### config.mk
export PLATFORM = asap7
export DESIGN_NAME = cook_timer
export DESIGN_NICKNAME = d
export VERILOG_FILES = /design/src/rtl/oven_pkg.sv /design/src/rtl/tick_prescaler.sv /design/src/rtl/cook_timer.sv
export SDC_FILE = /design/constraint.sdc
export NUM_CORES = 1
export LEC_CHECK = 0
export BUFFER_PORTS_ARGS = -buffer_cell BUFx2_ASAP7_75t_R
export CELL_PAD_IN_SITES_DETAIL_PLACEMENT = 0
export CELL_PAD_IN_SITES_GLOBAL_PLACEMENT = 1
export CORE_ASPECT_RATIO = 0.5
export CORE_MARGIN = 2
export CORE_UTILIZATION = 40
export CORNER = BC
export DETAILED_ROUTE_END_ITERATION = 8
export PLACE_DENSITY_LB_ADDON = 0.1
export SLEW_MARGIN = 20
export SYNTH_ARGS = -nofsm -noshare
export SYNTH_HDL_FRONTEND = slang
export SYNTH_SLANG_ARGS = --single-unit
### constraint.sdc
# times in ps, capacitances in fF
create_clock -name clk -period 550 [get_ports clk]
set_input_delay 27.5 -clock clk [delete_from_list [all_inputs] [get_ports clk]]
set_output_delay 27.5 -clock clk [all_outputs]
set_load 1 [all_outputs]
### src/rtl/oven_pkg.sv
// Oven-wide types and time limits, shared by the cook timer and the display driver.
package oven_pkg;

    typedef enum logic [2:0] {
        ST_IDLE  = 3'd0,
        ST_SET   = 3'd1,
        ST_RUN   = 3'd2,
        ST_PAUSE = 3'd3,
        ST_DONE  = 3'd4
    } state_e;

    // Winning button/door event of a cycle after priority resolution
    typedef enum logic [2:0] {
        EV_NONE,
        EV_CANCEL,
        EV_DOOR,
        EV_START,
        EV_ADD_MIN,
        EV_ADD_10S
    } event_e;

    localparam logic [6:0] MAX_MIN = 7'd99;
    localparam logic [5:0] MAX_SEC = 6'd59;
    localparam logic [5:0] ADD_SEC = 6'd10;
    // Seconds value at which +10 s wraps into the next minute
    localparam logic [5:0] CARRY_AT = 6'd60 - ADD_SEC;

endpackage

### src/rtl/tick_prescaler.sv
// Free-running divider: one-cycle tick every COUNT enabled cycles, restartable by clear.
module tick_prescaler #(
    parameter int COUNT = 100_000_000
) (
    input  logic clk,
    input  logic reset,
    input  logic i_enable,
    input  logic i_clear,
    output logic o_tick
);

    localparam int W = (COUNT > 1) ? $clog2(COUNT) : 1;

    logic [W-1:0] r_count;

    assign o_tick = i_enable && (r_count == W'(COUNT - 1));

    always_ff @(posedge clk or posedge reset) begin
        if (reset) begin
            r_count <= '0;
        end else if (i_clear || o_tick) begin
            r_count <= '0;
        end else if (i_enable) begin
            r_count <= r_count + 1'b1;
        end
    end

endmodule

### src/rtl/cook_timer.sv
// Microwave cook-time sequencer: MM:SS entry, 1 Hz countdown, magnetron enable,
// button beep requests and the completion alarm pulse train.
module cook_timer
    import oven_pkg::*;
#(
    parameter int TICK_COUNT  = 100_000_000,
    parameter int ALARM_GAP   = 200_000_000,
    parameter int ALARM_BEEPS = 3
) (
    input  logic       clk,
    input  logic       reset,
    input  logic       i_btn_add_min,
    input  logic       i_btn_add_10s,
    input  logic       i_btn_start,
    input  logic       i_btn_cancel,
    input  logic       i_door_open,
    output logic [6:0] o_minutes,
    output logic [5:0] o_seconds,
    output logic [2:0] o_state,
    output logic       o_magnetron_en,
    output logic       o_button_pressed,
    output logic       o_completion_alarm
);

    localparam int              BEEP_W    = $clog2(ALARM_BEEPS + 1);
    localparam logic [BEEP_W-1:0] LAST_BEEP = BEEP_W'(ALARM_BEEPS - 1);

    state_e            r_state, w_state_next;
    event_e            w_event;
    logic [6:0]        r_min, w_min_next, w_base_min, w_add_min;
    logic [5:0]        r_sec, w_sec_next, w_base_sec, w_add_sec;
    logic [BEEP_W-1:0] r_beep_cnt, w_beep_next;
    logic              r_mag, r_btn, r_alarm;
    logic              w_btn, w_alarm, w_add_ok, w_cook_tick, w_gap_tick;

    tick_prescaler #(.COUNT(TICK_COUNT)) u_cook_tick (
        .clk      (clk),
        .reset    (reset),
        .i_enable (r_state == ST_RUN),
        .i_clear  (r_state != ST_RUN),
        .o_tick   (w_cook_tick)
    );

    tick_prescaler #(.COUNT(ALARM_GAP)) u_alarm_gap (
        .clk      (clk),
        .reset    (reset),
        .i_enable (r_state == ST_DONE),
        .i_clear  (r_state != ST_DONE),
        .o_tick   (w_gap_tick)
    );

    always_comb begin
        w_event = EV_NONE;
        if (i_btn_cancel)       w_event = EV_CANCEL;
        else if (i_door_open)   w_event = EV_DOOR;
        else if (i_btn_start)   w_event = EV_START;
        else if (i_btn_add_min) w_event = EV_ADD_MIN;
        else if (i_btn_add_10s) w_event = EV_ADD_10S;
    end

    // Adds while running apply on top of this cycle's decrement, so both take effect
    always_comb begin
        w_base_min = r_min;
        w_base_sec = r_sec;
        if (r_state == ST_RUN && w_cook_tick) begin
            if (r_sec == '0) begin
                w_base_min = r_min - 7'd1;
                w_base_sec = MAX_SEC;
            end else begin
                w_base_sec = r_sec - 6'd1;
            end
        end
        w_add_min = w_base_min;
        w_add_sec = w_base_sec;
        if (w_event == EV_ADD_MIN) begin
            if (w_base_min == MAX_MIN) w_add_sec = MAX_SEC;
            else                       w_add_min = w_base_min + 7'd1;
        end else if (w_event == EV_ADD_10S) begin
            if (w_base_sec < CARRY_AT) begin
                w_add_sec = w_base_sec + ADD_SEC;
            end else if (w_base_min == MAX_MIN) begin
                w_add_sec = MAX_SEC;
            end else begin
                w_add_min = w_base_min + 7'd1;
                w_add_sec = w_base_sec - CARRY_AT;
            end
        end
        w_add_ok = (w_add_min != w_base_min) || (w_add_sec != w_base_sec);
    end

    always_comb begin
        w_state_next = r_state;
        w_min_next   = r_min;
        w_sec_next   = r_sec;
        w_beep_next  = '0;
        w_btn        = 1'b0;
        w_alarm      = 1'b0;
        case (r_state)
            ST_IDLE: begin
                if (w_event == EV_ADD_MIN || w_event == EV_ADD_10S) begin
                    w_state_next = ST_SET;
                    w_min_next   = w_add_min;
                    w_sec_next   = w_add_sec;
                    w_btn        = 1'b1;
                end
            end
            ST_SET, ST_PAUSE: begin
                case (w_event)
                    EV_CANCEL: begin
                        w_state_next = ST_IDLE;
                        w_min_next   = '0;
                        w_sec_next   = '0;
                        w_btn        = 1'b1;
                    end
                    EV_START: begin
                        if (r_min != '0 || r_sec != '0) begin
                            w_state_next = ST_RUN;
                            w_btn        = 1'b1;
                        end
                    end
                    EV_ADD_MIN, EV_ADD_10S: begin
                        if (w_add_ok) begin
                            w_min_next = w_add_min;
                            w_sec_next = w_add_sec;
                            w_btn      = 1'b1;
                        end
                    end
                    default: ;
                endcase
            end
            ST_RUN: begin
                case (w_event)
                    EV_CANCEL: begin
                        w_state_next = ST_PAUSE;
                        w_btn        = 1'b1;
                    end
                    EV_DOOR: w_state_next = ST_PAUSE;
                    default: begin
                        w_min_next = w_base_min;
                        w_sec_next = w_base_sec;
                        if (w_add_ok) begin
                            w_min_next = w_add_min;
                            w_sec_next = w_add_sec;
                            w_btn      = 1'b1;
                        end
                        if (w_min_next == '0 && w_sec_next == '0) begin
                            w_state_next = (ALARM_BEEPS > 1) ? ST_DONE : ST_IDLE;
                            w_alarm      = 1'b1;
                            w_beep_next  = BEEP_W'(1);
                        end
                    end
                endcase
            end
            ST_DONE: begin
                case (w_event)
                    EV_NONE: begin
                        w_beep_next = r_beep_cnt;
                        if (w_gap_tick) begin
                            w_alarm = 1'b1;
                            if (r_beep_cnt == LAST_BEEP) w_state_next = ST_IDLE;
                            else                         w_beep_next  = r_beep_cnt + 1'b1;
                        end
                    end
                    EV_DOOR: w_state_next = ST_IDLE;
                    default: begin
                        w_state_next = ST_IDLE;
                        w_btn        = 1'b1;
                    end
                endcase
            end
            default: w_state_next = ST_IDLE;
        endcase
    end

    always_ff @(posedge clk or posedge reset) begin
        if (reset) begin
            r_state    <= ST_IDLE;
            r_min      <= '0;
            r_sec      <= '0;
            r_beep_cnt <= '0;
            r_mag      <= 1'b0;
            r_btn      <= 1'b0;
            r_alarm    <= 1'b0;
        end else begin
            r_state    <= w_state_next;
            r_min      <= w_min_next;
            r_sec      <= w_sec_next;
            r_beep_cnt <= w_beep_next;
            r_mag      <= (w_state_next == ST_RUN);
            r_btn      <= w_btn;
            r_alarm    <= w_alarm;
        end
    end

    assign o_minutes          = r_min;
    assign o_seconds          = r_sec;
    assign o_state            = r_state;
    assign o_magnetron_en     = r_mag;
    assign o_button_pressed   = r_btn;
    assign o_completion_alarm = r_alarm;

endmodule

# Yosys cells after proc, flatten, opt, wreduce, memory -nomap -nowiden
# Cells that the tools add are included.
# W data, S select, Z words.
[word_totals]
elab_cells = 132
output_inout_bits = 19
reg_bits = 76
[classes]
n_reduce_logical = 25
n_eq_ne = 24
addsub = 8
n_lt_le_gt_ge = 1
n_mux = 65
[ops]
columns = ["op", "count"]
rows = [
  ["$mux W7", 12],
  ["$mux W6", 13],
  ["$mux W28", 2],
  ["$mux W27", 2],
  ["$mux W3", 12],
  ["$add A28 B1 Y28 const B", 1],
  ["$eq A28 B28 Y1 const B", 1],
  ["$add A27 B1 Y27 const B", 1],
  ["$eq A27 B27 Y1 const B", 1],
  ["$pmux W7 S3", 1],
  ["$pmux W6 S3", 1],
  ["$eq A3 B2 Y1 const B", 5],
  ["$ne A3 B3 Y1 const B", 5],
  ["$pmux W7 S2", 1],
  ["$logic_not A6 Y1", 2],
  ["$pmux W3 S4", 1],
  ["$pmux W6 S2", 1],
  ["$mux W1", 10],
  ["$eq A3 B3 Y1 const B", 3],
  ["$reduce_or A2 Y1", 4],
  ["$add A7 B1 Y7 const B", 1],
  ["$eq A7 B7 Y1 const B", 1],
  ["$logic_not A7 Y1", 1],
  ["$ne A7 B7 Y1", 1],
  ["other kinds (26)", 40],
]

# Longest topological paths before layout
# Gate-level depths: netlist (run 1).
[depth]
ltp_word = 20
ltp_mapped = 15
depth_no_buf = 11

# Hierarchy
# A second synthesis (run 1) with hierarchy kept.
[unflattened]
hier_cells = 585
hier_area_um2 = 80.015
[modules_own_cells]
columns = ["module", "n_inst", "cells_per_inst", "area_each_um2", "seq_area_each_um2"]
rows = [
  ["cook_timer", 1, 295, 35.808, 7.961],
  ["tick_prescaler (u_cook_tick)", 1, 148, 22.234, 10.235],
  ["tick_prescaler (u_alarm_gap)", 1, 142, 21.972, 10.614],
]

# Least setup slack after synthesis (run 1)
# OpenSTA, ideal clock, no wires.
[synth_timing]
path_type = "reg2reg"
startpoint = "register u_cook_tick.r_count[0]"
endpoint = "register r_beep_cnt[0]"
required_ps = 535.4
arrival_ps = 400.0
setup_slack_ps = 135.4
synth_period_minus_slack_ps = 414.6
setup_ps = 14.6
stages_incl_launch_ff = 14
cell_sequence = "DFFASRHQNx1 -> OR4x2 -> OR5x1 -> BUFx6f -> OR3x2 -> OR5x1 -> AO32x1 -> BUFx6f -> OAI21x1 -> AND5x1 -> AO21x2 -> AND5x1 -> AND4x1 -> OA21x2"
[synth_between]
elab_chain_cells = 19
elab_cells_between_ends = 34
classes_between = "add/sub: 3; order compare: 1; eq/ne: 4; mux: 20; reduce/logical: 6"
[synth_rtl]
columns = ["element", "line", "source"]
rows = [
  ["start, declared", "tick_prescaler.sv:14", "logic [W-1:0] r_count;"],
  ["start signal, assigned", "tick_prescaler.sv:24", "r_count <= r_count + 1'b1;"],
  ["$eq A27 B27 Y1 *", "tick_prescaler.sv:16", "assign o_tick = i_enable && (r_count == W'(COUNT - 1));"],
  ["$logic_and A1 B1 Y1 *", "tick_prescaler.sv:16", ""],
  ["$logic_and A1 B1 Y1 *", "cook_timer.sv:65", "if (r_state == ST_RUN && w_cook_tick) begin"],
  ["$mux W7 or $mux W6 (tied branches)", "cook_timer.sv:65", ""],
  ["$add A7 B1 Y7, or another cell as far along", "cook_timer.sv:77, cook_timer.sv:84", ""],
  ["$mux W7 or $mux W6 (tied branches)", "cook_timer.sv:76, cook_timer.sv:81", ""],
  ["$mux W7 or $mux W6 (tied branches)", "cook_timer.sv:79", "if (w_base_sec < CARRY_AT) begin"],
  ["$mux W7 or $mux W6 (tied branches)", "cook_timer.sv:78", "end else if (w_event == EV_ADD_10S) begin"],
  ["(+3 left out)", "-", ""],
  ["$mux W7 or $mux W6 (tied branches)", "cook_timer.sv:141", "if (w_add_ok) begin"],
  ["$mux W7 or $mux W6 (tied branches)", "cook_timer.sv:132", "case (w_event)"],
  ["$mux W7 or $mux W6 (tied branches)", "cook_timer.sv:98", "case (r_state)"],
  ["$logic_not A7 Y1 or $logic_not A6 Y1 (tied branches)", "cook_timer.sv:146", "if (w_min_next == '0 && w_sec_next == '0) begin"],
  ["$logic_and A1 B1 Y1 *", "cook_timer.sv:146", ""],
  ["$mux W1 *", "cook_timer.sv:146", ""],
  ["$mux W1 *", "cook_timer.sv:132", ""],
  ["$pmux W2 S2 *", "cook_timer.sv:98", ""],
  ["end signal, assigned", "cook_timer.sv:188", "r_beep_cnt <= w_beep_next;"],
  ["end, declared", "cook_timer.sv:32", "logic [BEEP_W-1:0] r_beep_cnt, w_beep_next;"],
]
# Every way passes the cells marked *; elsewhere a longest branch is shown, timed or not. The select of a mux whose other input is x is not followed.
# A chain may end at the register's enable or synchronous reset.

# Worst setup path in the final report (run 1)
[layout_timing]
startpoint = "register u_cook_tick.r_count[0]"
endpoint = "register r_min[1], in the netlist o_minutes[1]"
[layout_between]
elab_chain_cells = 16
elab_cells_between_ends = 32
classes_between = "add/sub: 3; order compare: 1; eq/ne: 5; mux: 19; reduce/logical: 4"
[layout_rtl]
columns = ["element", "line", "source"]
rows = [
  ["$eq A27 B27 Y1 *", "tick_prescaler.sv:16", ""],
  ["$logic_and A1 B1 Y1 *", "tick_prescaler.sv:16", ""],
  ["$logic_and A1 B1 Y1 *", "cook_timer.sv:65", ""],
  ["$mux W7 or $mux W6 (tied branches)", "cook_timer.sv:65", ""],
  ["$add A7 B1 Y7, or another cell as far along", "cook_timer.sv:77, cook_timer.sv:84", ""],
  ["$mux W7 or $mux W6 (tied branches)", "cook_timer.sv:76, cook_timer.sv:81", ""],
  ["$mux W7 or $mux W6 (tied branches)", "cook_timer.sv:79", ""],
  ["$mux W7 or $mux W6 (tied branches)", "cook_timer.sv:78", ""],
  ["$mux W7 or $mux W6 (tied branches)", "cook_timer.sv:75", "if (w_event == EV_ADD_MIN) begin"],
  ["$ne A7 B7 Y1 or $ne A6 B6 Y1 (tied branches)", "cook_timer.sv:88", "w_add_ok = (w_add_min != w_base_min) || (w_add_sec != w_base_sec);"],
  ["$logic_or A1 B1 Y1", "cook_timer.sv:88", ""],
  ["$mux W7", "cook_timer.sv:141", ""],
  ["$mux W7", "cook_timer.sv:132", ""],
  ["$mux W7", "cook_timer.sv:98", ""],
  ["$mux W7", "cook_timer.sv:132", ""],
  ["$pmux W7 S3", "cook_timer.sv:98", ""],
  ["end signal, assigned", "cook_timer.sv:186", "r_min <= w_min_next;"],
  ["end, declared", "cook_timer.sv:30", "logic [6:0] r_min, w_min_next, w_base_min, w_add_min;"],
]
# Marked as above.

==> results.md, run 1 <==
* Status: finished, final reports clean
* GRT Resource Usage Total at 5.74%
* CTS Buf Count at 9
* Sink Count at 76
* Vias at 4995
* Final min period at between 400 and 500 ps
* Vias per inst at 7.29
* Max stage delay cell, worst path: OR4x1
* Die area at ~310 um2
* CORE AREA at 174 um2
* Initial core utilization at 41.7%
* Sw power at roughly 0.31 mW
* Critical path's top delay family: simple AND/OR/NAND/NOR gates
* DR WL/cell at roughly 2.1 um
* Initial DRC Count at 108
* Post-DP HPWL at 1050 um
* Count of pins over their slew limit at 0
* Power Density at 8280 nW/um2
* Row cnt at 34
* Die Y at 13.5 um
* CTS tree: built
* RSZ-0062 raised after global routing: no
* CP arrival at 515 ps
* Synth async-reset ratio at 100%
* Post-CTS Resized at 0
* Layout Utilization at 46.0%
* Setup crit end kind: register
* DRC at 0
* Syn Area/Cell at 0.140 um2
* Synth warnings at 1
* Max-slew headroom at 70.8%
* Syn Std Cell Area at ~73 um2
* Crit Path Category: reg -> reg
* F_max at roughly 2100 MHz
* Startpoint types: register
* Placed insts at ~670
* Min Hold Slack at between 2 and 3 ps
* I/O pin total at 26
* H-tree Lvls at 3
* Setup Skew at 3.22 ps
* Share of layout cells above drive strength 1 at 24.6%
* Clock root buffer: BUFx4
* Vias in the first global route at 4623
* Comb pwr share at approximately half
* Pre-Repair DR Iteration Count at 3
* Peak VDD IR at between 2 and 2.5 mV
* Int Pwr at 0.354 mW
* Total negative slack at 0 ps
* Switching share of power at 46.7%
* Largest net degree at the start of global routing at 77
* Insertion delay to the later sink of the worst-skew pair at 49 ps
* #FFs+latches synth at 76
* Area grow syn2layout at 10.4%
* Clk buf depth at 2
* CP peak stage delay at 57 ps
* Max-cap viol count at 0
* Critical path fanouts, max at 14
* Most common flop cell mapped by yosys: DFFASRHQNx1
* Sequential cell area fraction in the yosys report at slightly below 40%
* Synth Instances at 520
* Clk pwr share at 20.3%
* Leakage at ~39 nW
* Sequential share of power at 28.4%
* CP Data Required Time at 585 ps
* Post-Route WL at 1450 um
* Final Wtd Congestion at ~0.54
* Final Setup Violations at 0
* CP most frequent cell: OR4x1
* Antenna diodes at 0
* Post-synth cell types at 38
* Grt ovf at 0
* Port bufs at 25
* ANT nets after route at 0
* Worst path buffer plus inverter count at 0
* Fin. Hold Viols at 0
* Worst Tran Pin Value at 93.6 ps
* Non-filler cells in the finished layout at 685
* Hold WC Path Type: in -> async
* Tcrit/Tclk final at 87.3%
* Crit path cell chain: OR4x2 > OR5x1 > NOR3x1 > AND4x1 > XNOR2x2 > OR4x1 > AO32x1 > OR4x1 > OA21x2 > AO31x2 > OAI22x1
* First-pass GRT wire length at approximately 2300 um
* # nets final at 619
* Die W at 23.1 um
* Worst-path clk slew at 19 ps
* Design Power at 0.665 mW
## sequential cells by signal, summed over array words and instances, names as in the netlist
signal and flops:
o_state 3, o_magnetron_en 1, o_minutes 7, u_cook_tick.r_count 27, u_alarm_gap.r_count 28, o_button_pressed 1, o_completion_alarm 1, r_beep_cnt 2
o_seconds 6
## cells in the final DEF (no fill, tap or decap), types with 10 or more instances in the layout
cell         Yosys  layout
OA21x2          11      11
XNOR2x2         19      19
BUFx2           16      27
NAND2x1         56      56
TIEHIx1          1      76
DFFASRHQNx1     76      76
OR2x2           24      24
OAI21x1         17      17
OAI22x1         14      14
AND3x1          62      62
OR3x1           31      31
AND2x2          22      22
INVx1           43      42
NOR2x1          18      18
OA211x2         10      10
OR4x1           13      13
AND4x1          13      13
## worst register-to-register path, delay by kind of cell (launching register included)
| kind | cells | stage delay, ps |
|---|---|---|
| XOR/XNOR | 1 | 33 |
| flip-flops | 1 | 55 |
| AND/OR/NAND/NOR | 6 | 267 |
| AO/OA/AOI/OAI | 4 | 112 |
## what timing repair did
item	CTS	global route
hold endpoints to repair	0	24
hold buffers	0	1
setup buffers	0	0
## power groups by stage
stage	Sequential [mW]	Combinational [mW]	Clock (mW)
6_report	0.189	0.341	0.135
5_1_grt	0.191	0.357	0.145
4_1_cts	0.189	0.340	0.138
3_5_place_dp	0.193	0.339	0
3_3_place_gp	0.193	0.340	0
2_1_floorplan	0.171	0.319	0
## Yosys cell counts, types with 2 or more instances
cell type	count	area share, %
AND2x2	22	2.6
AND3x1	62	7.5
AND4x1	13	1.8
AND5x1	8	1.3
AO21x1	8	0.96
AO21x2	3	0.42
AO221x1	2	0.40
AO22x1	3	0.54
AO31x2	4	1.3
AO32x1	4	0.64
AOI211x1	2	0.48
BUFx2	16	1.6
BUFx3	4	0.48
BUFx6f	2	0.40
DFFASRHQNx1	76	40
INVx1	43	2.6
NAND2x1	56	6.7
NAND3x1	4	0.88
NOR2x1	18	2.2
NOR3x1	7	1.5
OA211x2	10	1.6
OA21x2	11	1.5
OA31x2	2	0.60
OAI21x1	17	2.7
OAI22x1	14	2.8
OR2x2	24	2.9
OR3x1	31	3.7
OR4x1	13	1.8
OR5x1	8	1.3
XNOR2x2	19	4.2
XOR2x2	7	1.5
## metal layers
metal / part of all wire, % / routed length (um) / GRT usage (%)
M4: 4.4 / 64 / 1.75
M2: 44 / 642 / 13.3
M3: 49 / 708 / 11.6
M6: 0 / 0 / 0
M5: 2.1 / 30 / 1.12
M7: 0 / 0 / 0
## per-stage QoR
step / area [um2] / setup WS, ps
floorplan: 76.0 / 135
global placement: 78.0 / 79.2
detailed placement: 78.0 / 74.2
CTS: 79.6 / 70.2
global route: 80.3 / 56.0
finish: 80.3 / 69.7
## path summary, 6_finish.rpt
| kind | end | slack [ps] | cells past startpoint | startpoint |
|---|---|---|---|---|
| worst max-delay path | o_minutes[1]$_DFFE_PP0P_ | 70 | 11 | u_cook_tick.r_count[0]$_DFF_PP0_ |
| worst min-delay path | o_seconds[2]$_DFFE_PP0P_ | 3 | 3 | reset |
| worst max register to register | o_minutes[1]$_DFFE_PP0P_ | 70 | 11 | u_cook_tick.r_count[0]$_DFF_PP0_ |
| worst min register to register | o_minutes[1]$_DFFE_PP0P_ | 47 | 1 | o_minutes[1]$_DFFE_PP0P_ |
| max in group asynchronous | u_alarm_gap.r_count[25]$_DFF_PP0_ | 470 | 5 | reset |
| min in group clk | o_state[0]$_DFF_PP0_ | 7 | 3 | i_btn_cancel |
## cells by family after synthesis
logic type	after synthesis	share of synthesized area [%]
buf+inv	65	5.07
compound gates	84	14.9
other cells	1	0.0602
xor+xnor	26	5.73
flops	76	39.6
simple gates	268	34.6
## cell type report
class	count	area, um2
Tie cell	76	3.32
Sequential cell	76	28.8
Multi-Input combinational cell	378	40.2
Clock inverter	5	0.423
Tap cell	68	1.98
Inverter	43	1.90
Clock buffer	11	1.17
Timing Repair Buffer	28	2.54
Fill cell	955	94.2
Power figures use the tool's default switching activity.
==> inputs of run 2 (changes only) <==
- SYNTH_HIERARCHICAL: default -> 1
- SYNTH_MINIMUM_KEEP_SIZE: default -> 0
- clock period: 550 -> 440 ps (I/O delays scaled with it)
==> results.md, run 2 <==
* Max reg flops at 28 (unchanged)
* Tcrit/Tclk final at 97.0% (was 87.3%)
* Setup repair bufs after CTS at 0 (unchanged)
* CP arrival at 461 ps (was 515 ps)
* Capture point of the worst reg-to-reg path: o_seconds[3]$_DFFE_PP0P_ (was o_minutes[1]$_DFFE_PP0P_)
* CTS tree: built (unchanged)
* Fin. Hold Viols at 0 (unchanged)
* Post-CTS Resized at 0 (unchanged)
* Comb pwr share at 54.5% (was 51.3%)
* Port bufs at 25 (unchanged)
* Sw power at 0.421 mW (was 0.311 mW)
* First-pass GRT wire length at 2780 um (was 2330 um)
* Int Pwr at 0.507 mW (was 0.354 mW)
* Setup crit end kind: register (unchanged)
* Synth warnings at 34 (was 1)
* R2R cell count at 14 (was 11)
* Status: finished, final reports clean (unchanged)
* RR Startpoint: u_cook_tick/r_count[5]$_DFFE_PP0P_ (was u_cook_tick.r_count[0]$_DFF_PP0_)
* H-tree Lvls at 3 (unchanged)
* Most common cell in the netlist: DFFASRHQNx1 (unchanged)
* CP Data Required Time at 474 ps (was 585 ps)
* Commonest cells in the netlist: DFFASRHQNx1 (76), INVx1 (48), OR3x1 (40) (was DFFASRHQNx1 (76), AND3x1 (62), NAND2x1 (56))
* Share of the synthesized area in the top cell type at 36.0% (was 39.6%)
* Peak VDD IR at 2.79 mV (was 2.25 mV)
* Cts hold-fix bufs at 0 (unchanged)
* DRC at 0 (unchanged)
* Startpoint types: register (unchanged)
* Worst-path clk slew at 18 ps (was 19 ps)
* Max-cap viol count at 0 (unchanged)
* Area taken by multi-input logic gates at 46.8 um2 (was 40.2 um2)
* Initial DRC Count at 110 (was 108)
* Stages on the worst setup path at 14 (was 11)
* Clk pwr share at 20.6% (was 20.3%)
* Sequential share of power at 24.9% (was 28.4%)
* Crit path from: u_cook_tick/r_count[5]$_DFFE_PP0P_ (was u_cook_tick.r_count[0]$_DFF_PP0_)
* Grt ovf at 0 (unchanged)
* Count of pins over their slew limit at 0 (unchanged)
* Synth async-reset ratio at 100% (unchanged)
* Vias in the first global route at 5345 (was 4623)
* Final Setup Violations at 0 (unchanged)
* FF/Latch Area at 28.8 um2 (unchanged)
* RSZ-0062 raised after global routing: no (unchanged)
* Worst Tran Pin Value at 173 ps (was 93.6 ps)
* Die area at 336 um2 (was 312 um2)
* Switching share of power at 45.4% (was 46.7%)
* Area grow syn2layout at 10.3% (was 10.4%)
* Share of layout cells above drive strength 1 at 29.3% (was 24.6%)
* Die W at 24.0 um (was 23.1 um)
* Power Density at 10500 nW/um2 (was 8280 nW/um2)
* Crit Path Category: reg -> reg (unchanged)
* Total negative slack at 0 ps (unchanged)
* CORE AREA at 194 um2 (was 174 um2)
* Initial core utilization at 41.3% (was 41.7%)
* Post-synth top area cell: DFFASRHQNx1 (unchanged)
* Post-DP HPWL at 1330 um (was 1050 um)
* CP peak stage delay at 51 ps (was 57 ps)
* Final Wtd Congestion at 0.598 (was 0.542)
* Synth area leaders: DFFASRHQNx1 (36%), OR3x1 (4.4%), AND2x2 (4.3%) (was DFFASRHQNx1 (40%), AND3x1 (7.5%), NAND2x1 (6.7%))
* Leakage at 46.6 nW (was 39.4 nW)
* Design Power at 0.927 mW (was 0.665 mW)
* Crit path cell chain: OR5x1 > NOR2x1 > AND3x1 > AND3x1 > AND2x4 > AND5x2 > XNOR2x2 > AO32x1 > NAND2x1 > OA211x2 > OR3x1 > AND4x2 > AO31x2 > AO32x2 (was OR4x2 > OR5x1 > NOR3x1 > AND4x1 > XNOR2x2 > OR4x1 > AO32x1 > OR4x1 > OA21x2 > AO31x2 > OAI22x1)
* Max stage delay cell, worst path: DFFASRHQNx1 (was OR4x1)
* Final min period at 427 ps (was 480 ps)
* R2R Setup Slk at 13 ps (was 70 ps)
* Die Y at 14.0 um (was 13.5 um)
* #FFs+latches synth at 76 (unchanged)
* CP most frequent cell: AND3x1 (was OR4x1)
* Syn Std Cell Area at 80.0 um2 (was 72.7 um2)
* Largest net degree at the start of global routing at 29 (was 77)
* Most flops, register: u_alarm_gap/r_count (was u_alarm_gap.r_count)
* Insertion delay to the later sink of the worst-skew pair at 48 ps (was 49 ps)
* Most frequent cells in the layout: DFFASRHQNx1 (76), TIEHIx1 (76), INVx1 (48), OR3x1 (40) (was DFFASRHQNx1 (76), TIEHIx1 (76), AND3x1 (62), NAND2x1 (56), INVx1 (42))
* Pre-Repair DR Iteration Count at 4 (was 3)
* Sink Count at 76 (unchanged)
* Setup Skew at 3.71 ps (was 3.22 ps)
* Syn Area/Cell at 0.137 um2 (was 0.140 um2)
* Critical path fanouts, max at 9 (was 14)
* ANT nets after route at 0 (unchanged)
* Post-Route WL at 1750 um (was 1450 um)
* Fillers at 1039 (was 955)
* Worst path buffer plus inverter count at 0 (unchanged)
* # nets final at 694 (was 619)
* DR WL/cell at 2.29 um (was 2.11 um)
* Synth Instances at 585 (was 520)
* Antenna diodes at 0 (unchanged)
* F_max at 2340 MHz (was 2080 MHz)
* Most common flop cell mapped by yosys: DFFASRHQNx1 (unchanged)
* Hold WC Path Type: in -> async (unchanged)
* Sequential cell area fraction in the yosys report at 36.0% (was 39.6%)
* Vias per inst at 7.76 (was 7.29)
* Post-synth cell types at 51 (was 38)
* Vias at 5930 (was 4995)
* CTS Buf Count at 9 (unchanged)
* I/O pin total at 26 (unchanged)
* Clock root buffer: BUFx4 (unchanged)
* Row cnt at 36 (was 34)
* Clk buf depth at 2 (unchanged)
* Max-slew headroom at 46.1% (was 70.8%)
* Critical path's top delay family: simple AND/OR/NAND/NOR gates (unchanged)
* GRT Resource Usage Total at 6.28% (was 5.74%)
==> run 2: layout make-up <==
cell class / count / share of cell area [%]
Sequential cell: 76 / 32.6
Inverter: 50 / 2.53
Timing Repair Buffer: 40 / 3.55
Tie cell: 76 / 3.77
Multi-Input combinational cell: 434 / 53.0
Clock inverter: 2 / 0.198
Tap cell: 72 / 2.38
Clock buffer: 14 / 1.93
==> run 2: cell families after synthesis <==
group	synth area share [%]
compound gates	17.8
xor+xnor	6.81
buf+inv	5.34
flops	36.0
other cells	0.164
simple gates	33.9
==> run 2: worst max path at each step <==
stage	to
floorplan	o_seconds[3]$_DFFE_PP0P_
global placement	o_seconds[3]$_DFFE_PP0P_
detailed placement	o_seconds[3]$_DFFE_PP0P_
CTS	o_seconds[3]$_DFFE_PP0P_
global route	o_seconds[3]$_DFFE_PP0P_
finish	o_seconds[3]$_DFFE_PP0P_
==> run 2: power by group through the flow <==
| stage | Clock, mW | Sequential (mW) | Combinational [mW] |
|---|---|---|---|
| floorplan | 0 | 0.222 | 0.448 |
| global placement | 0 | 0.238 | 0.507 |
| detailed placement | 0 | 0.236 | 0.503 |
| CTS | 0.195 | 0.232 | 0.505 |
| global route | 0.204 | 0.234 | 0.529 |
| finish | 0.191 | 0.231 | 0.505 |
==> run 2: per-stage QoR <==
step	hold slack (ps)	setup slack, ps	cell area (um2)	util, %	instances
floorplan	36.6	4.83	83.2	-	658
global placement	46.9	20.6	86.4	44.6	748
detailed placement	47.0	18.9	86.4	44.6	748
CTS	6.49	15.9	88.3	45.6	764
global route	6.78	1.58	88.3	45.6	764
finish	7.49	13.1	88.3	45.6	764
==> run 2: per-layer routing <==
metal / vias to the layer above / routed length, um / GRT usage (%)
M1: 2249 / - / -
M2: 3404 / 709 / 14.5
M3: 249 / 913 / 13.4
M4: 28 / 103 / 1.30
M5: 0 / 25 / 1.02
M6: 0 / 0 / 0
M7: - / 0 / 0
==> inputs of run 3 (changes only) <==
- clock period: 440 -> 350 ps (I/O delays scaled with it)
==> results.md, run 3 (same netlist as run 2, synthesis figures left out) <==
* Status: complete, but fails checks (was finished, final reports clean)
* Failing checks: setup timing
* Port bufs at 25 (unchanged)
* Tcrit/Tclk final at 114% (was 97.0%)
* Setup crit end kind: register (unchanged)
* Max-cap viol count at 0 (unchanged)
* Clock root buffer: BUFx4 (unchanged)
* GRT Resource Usage Total at 6.64% (was 6.28%)
* Pre-Repair DR Iteration Count at 3 (was 4)
* I/O pin total at 26 (unchanged)
* Antenna diodes at 0 (unchanged)
* RR Startpoint: u_cook_tick/r_count[2]$_DFFE_PP0P_ (was u_cook_tick/r_count[5]$_DFFE_PP0P_)
* CTS Buf Count at 9 (unchanged)
* Insertion delay to the later sink of the worst-skew pair at 49 ps (was 48 ps)
* Vias in the first global route at 5616 (was 5345)
* Initial core utilization at 41.3% (unchanged)
* Most frequent cells in the layout: BUFx3 (91), DFFASRHQNx1 (76), TIEHIx1 (76), INVx1 (46), OR3x1 (39) (was DFFASRHQNx1 (76), TIEHIx1 (76), INVx1 (48), OR3x1 (40))
* Placed insts at 816 (was 748)
* Fillers at 1052 (was 1039)
* Final WS setup at -48.5 ps (was 13.1 ps)
* Design Power at 1.24 mW (was 0.927 mW)
* Final min period at 398 ps (was 427 ps)
* # nets final at 775 (was 694)
* Peak VDD IR at 4.84 mV (was 2.79 mV)
* Die area at 336 um2 (unchanged)
* Max reg flops at 28 (unchanged)
* RSZ-0062 raised after global routing: yes (was no)
* R2R Setup Slk at -48 ps (was 13 ps)
* Min Hold Slack at 3.43 ps (was 7.49 ps)
* Vias per inst at 7.39 (was 7.76)
* Die Y at 14.0 um (unchanged)
* Post-DP HPWL at 1400 um (was 1330 um)
* Largest net degree at the start of global routing at 29 (unchanged)
* Most flops, register: u_alarm_gap/r_count (unchanged)
* Dpl ws at -52.0 ps (was 18.9 ps)
* DR WL/cell at 2.17 um (was 2.29 um)
* H-tree Lvls at 3 (unchanged)
* Sink Count at 76 (unchanged)
* Power Density at 13000 nW/um2 (was 10500 nW/um2)
* Final Setup Violations at 16 (was 0)
* ANT nets after route at 0 (unchanged)
* F_max at 2510 MHz (was 2340 MHz)
* Total negative slack at -710 ps (was 0 ps)
* First-pass GRT wire length at 2930 um (was 2780 um)
* Hold WC Path Type: in -> async (unchanged)
* Post-Route WL at 1840 um (was 1750 um)
* Worst Tran Pin Value at 179 ps (was 173 ps)
* Row cnt at 36 (unchanged)
* Vias at 6234 (was 5930)
* Non-filler cells in the finished layout at 844 (was 764)
* Clk buf depth at 2 (unchanged)
* Max-slew headroom at 44.0% (was 46.1%)
* Capture point of the worst reg-to-reg path: o_seconds[3]$_DFFE_PP0P_ (unchanged)
* Startpoint types: register (unchanged)
* CORE AREA at 194 um2 (unchanged)
* Final Wtd Congestion at 0.596 (was 0.598)
* Setup Skew at 3.44 ps (was 3.71 ps)
* Share of layout cells above drive strength 1 at 37.8% (was 29.3%)
* Critical path fanouts, max at 5 (was 9)
* Worst-path clk slew at 20 ps (was 18 ps)
* Grt ovf at 0 (unchanged)
* Leakage at 57.8 nW (was 46.6 nW)
* DRC at 0 (unchanged)
* CP arrival at 434 ps (was 461 ps)
* R2R cell count at 14 (unchanged)
* Die W at 24.0 um (unchanged)
* Commonest non-fill, non-tap cell in the layout: BUFx3
* Crit Path Category: reg -> reg (unchanged)
* CP Data Required Time at 385 ps (was 474 ps)
* Fin. Hold Viols at 0 (unchanged)
* Count of pins over their slew limit at 0 (unchanged)
* CTS tree: built (unchanged)
* Initial DRC Count at 146 (was 110)
* Area grow syn2layout at 20.0% (was 10.3%)
run 3: changes by cell type in the layout (fill, tap and decap cells not counted), moves of 2 or more:
cell	previous run	this run
AND2x4	2	4
BUFx6f	0	2
NAND2x2	0	2
INVx1	48	46
INVx4	0	3
AND2x2	39	37
NAND2x1	36	34
BUFx3	15	91
NOR2x2	1	3
NOR2x1	23	21
run 3: per-stage QoR:
stage / area (um2) / util [%]
6_report: 96.0 / 49.6
5_1_grt: 96.0 / 49.6
4_1_cts: 95.3 / 49.2
3_5_place_dp: 92.6 / 47.8
3_3_place_gp: 92.6 / 47.8
2_1_floorplan: 83.4 / -
run 3: worst max-delay path, cell delays in order, from the launching register on:
cell and delay [ps]:
DFFASRHQNx1 45, OR5x1 42, NOR2x1 12, AND3x1 21
AND3x4 23, AND2x4 17, AND4x1 26, XNOR2x2 32
AO21x2 22, OR3x1 27, AO21x1 21, AOI211x1 12
AND4x2 38, AO31x2 23, AO32x2 22
run 3: cell type report:
class                   count  area (um2)  area share, %
multi-input cells         436        47.7           49.7
flip-flops and latches     76        28.8           30.0
repair buffers            119        10.1           10.6
tie cells                  76        3.32           3.46
inverters                  50        2.32           2.41
well taps                  72        2.10           2.19
clock buffers              10        1.15           1.20
clock inverters             5       0.437          0.456
run 3: worst max path at each step:
stage | depth (start not counted) | end | slack, ps | from
2_1_floorplan | 18 | o_seconds[3]$_DFFE_PP0P_ | -45 | o_state[2]$_DFF_PP0_
3_5_place_dp | 14 | o_seconds[3]$_DFFE_PP0P_ | -52 | u_cook_tick/r_count[6]$_DFFE_PP0P_
4_1_cts | 14 | o_seconds[3]$_DFFE_PP0P_ | -50 | u_cook_tick/r_count[5]$_DFFE_PP0P_
3_3_place_gp | 14 | o_seconds[3]$_DFFE_PP0P_ | -47 | u_cook_tick/r_count[6]$_DFFE_PP0P_
6_report | 14 | o_seconds[3]$_DFFE_PP0P_ | -48 | u_cook_tick/r_count[2]$_DFFE_PP0P_
5_1_grt | 14 | o_seconds[3]$_DFFE_PP0P_ | -56 | u_cook_tick/r_count[2]$_DFFE_PP0P_
run 3: repair_timing:
action                                  CTS  global route
endpoints found under the setup margin   16            17
gates cloned                              2             0
setup buffers                             3             7
endpoints found under the hold margin     1             0
pin swaps                                20            14
resized for setup                         7             3
hold buffers                              1             0
run 3: power breakdown:
group	switching (mW)	leakage, nW	internal (mW)	total [mW]
Combinational	0.428	48.9	0.335	0.764
Sequential	0.0209	7.65	0.244	0.265
Clock	0.126	1.24	0.0901	0.216
Total	0.575	57.8	0.670	1.24
run 3: routing by layer:
layer	up-vias	wire length (um)	GRT usage, %
M7	-	0	0
M6	0	0	0
M5	0	33	1.07
M4	30	110	1.73
M3	230	937	13.9
M2	3559	753	15.3
M1	2415	-	-
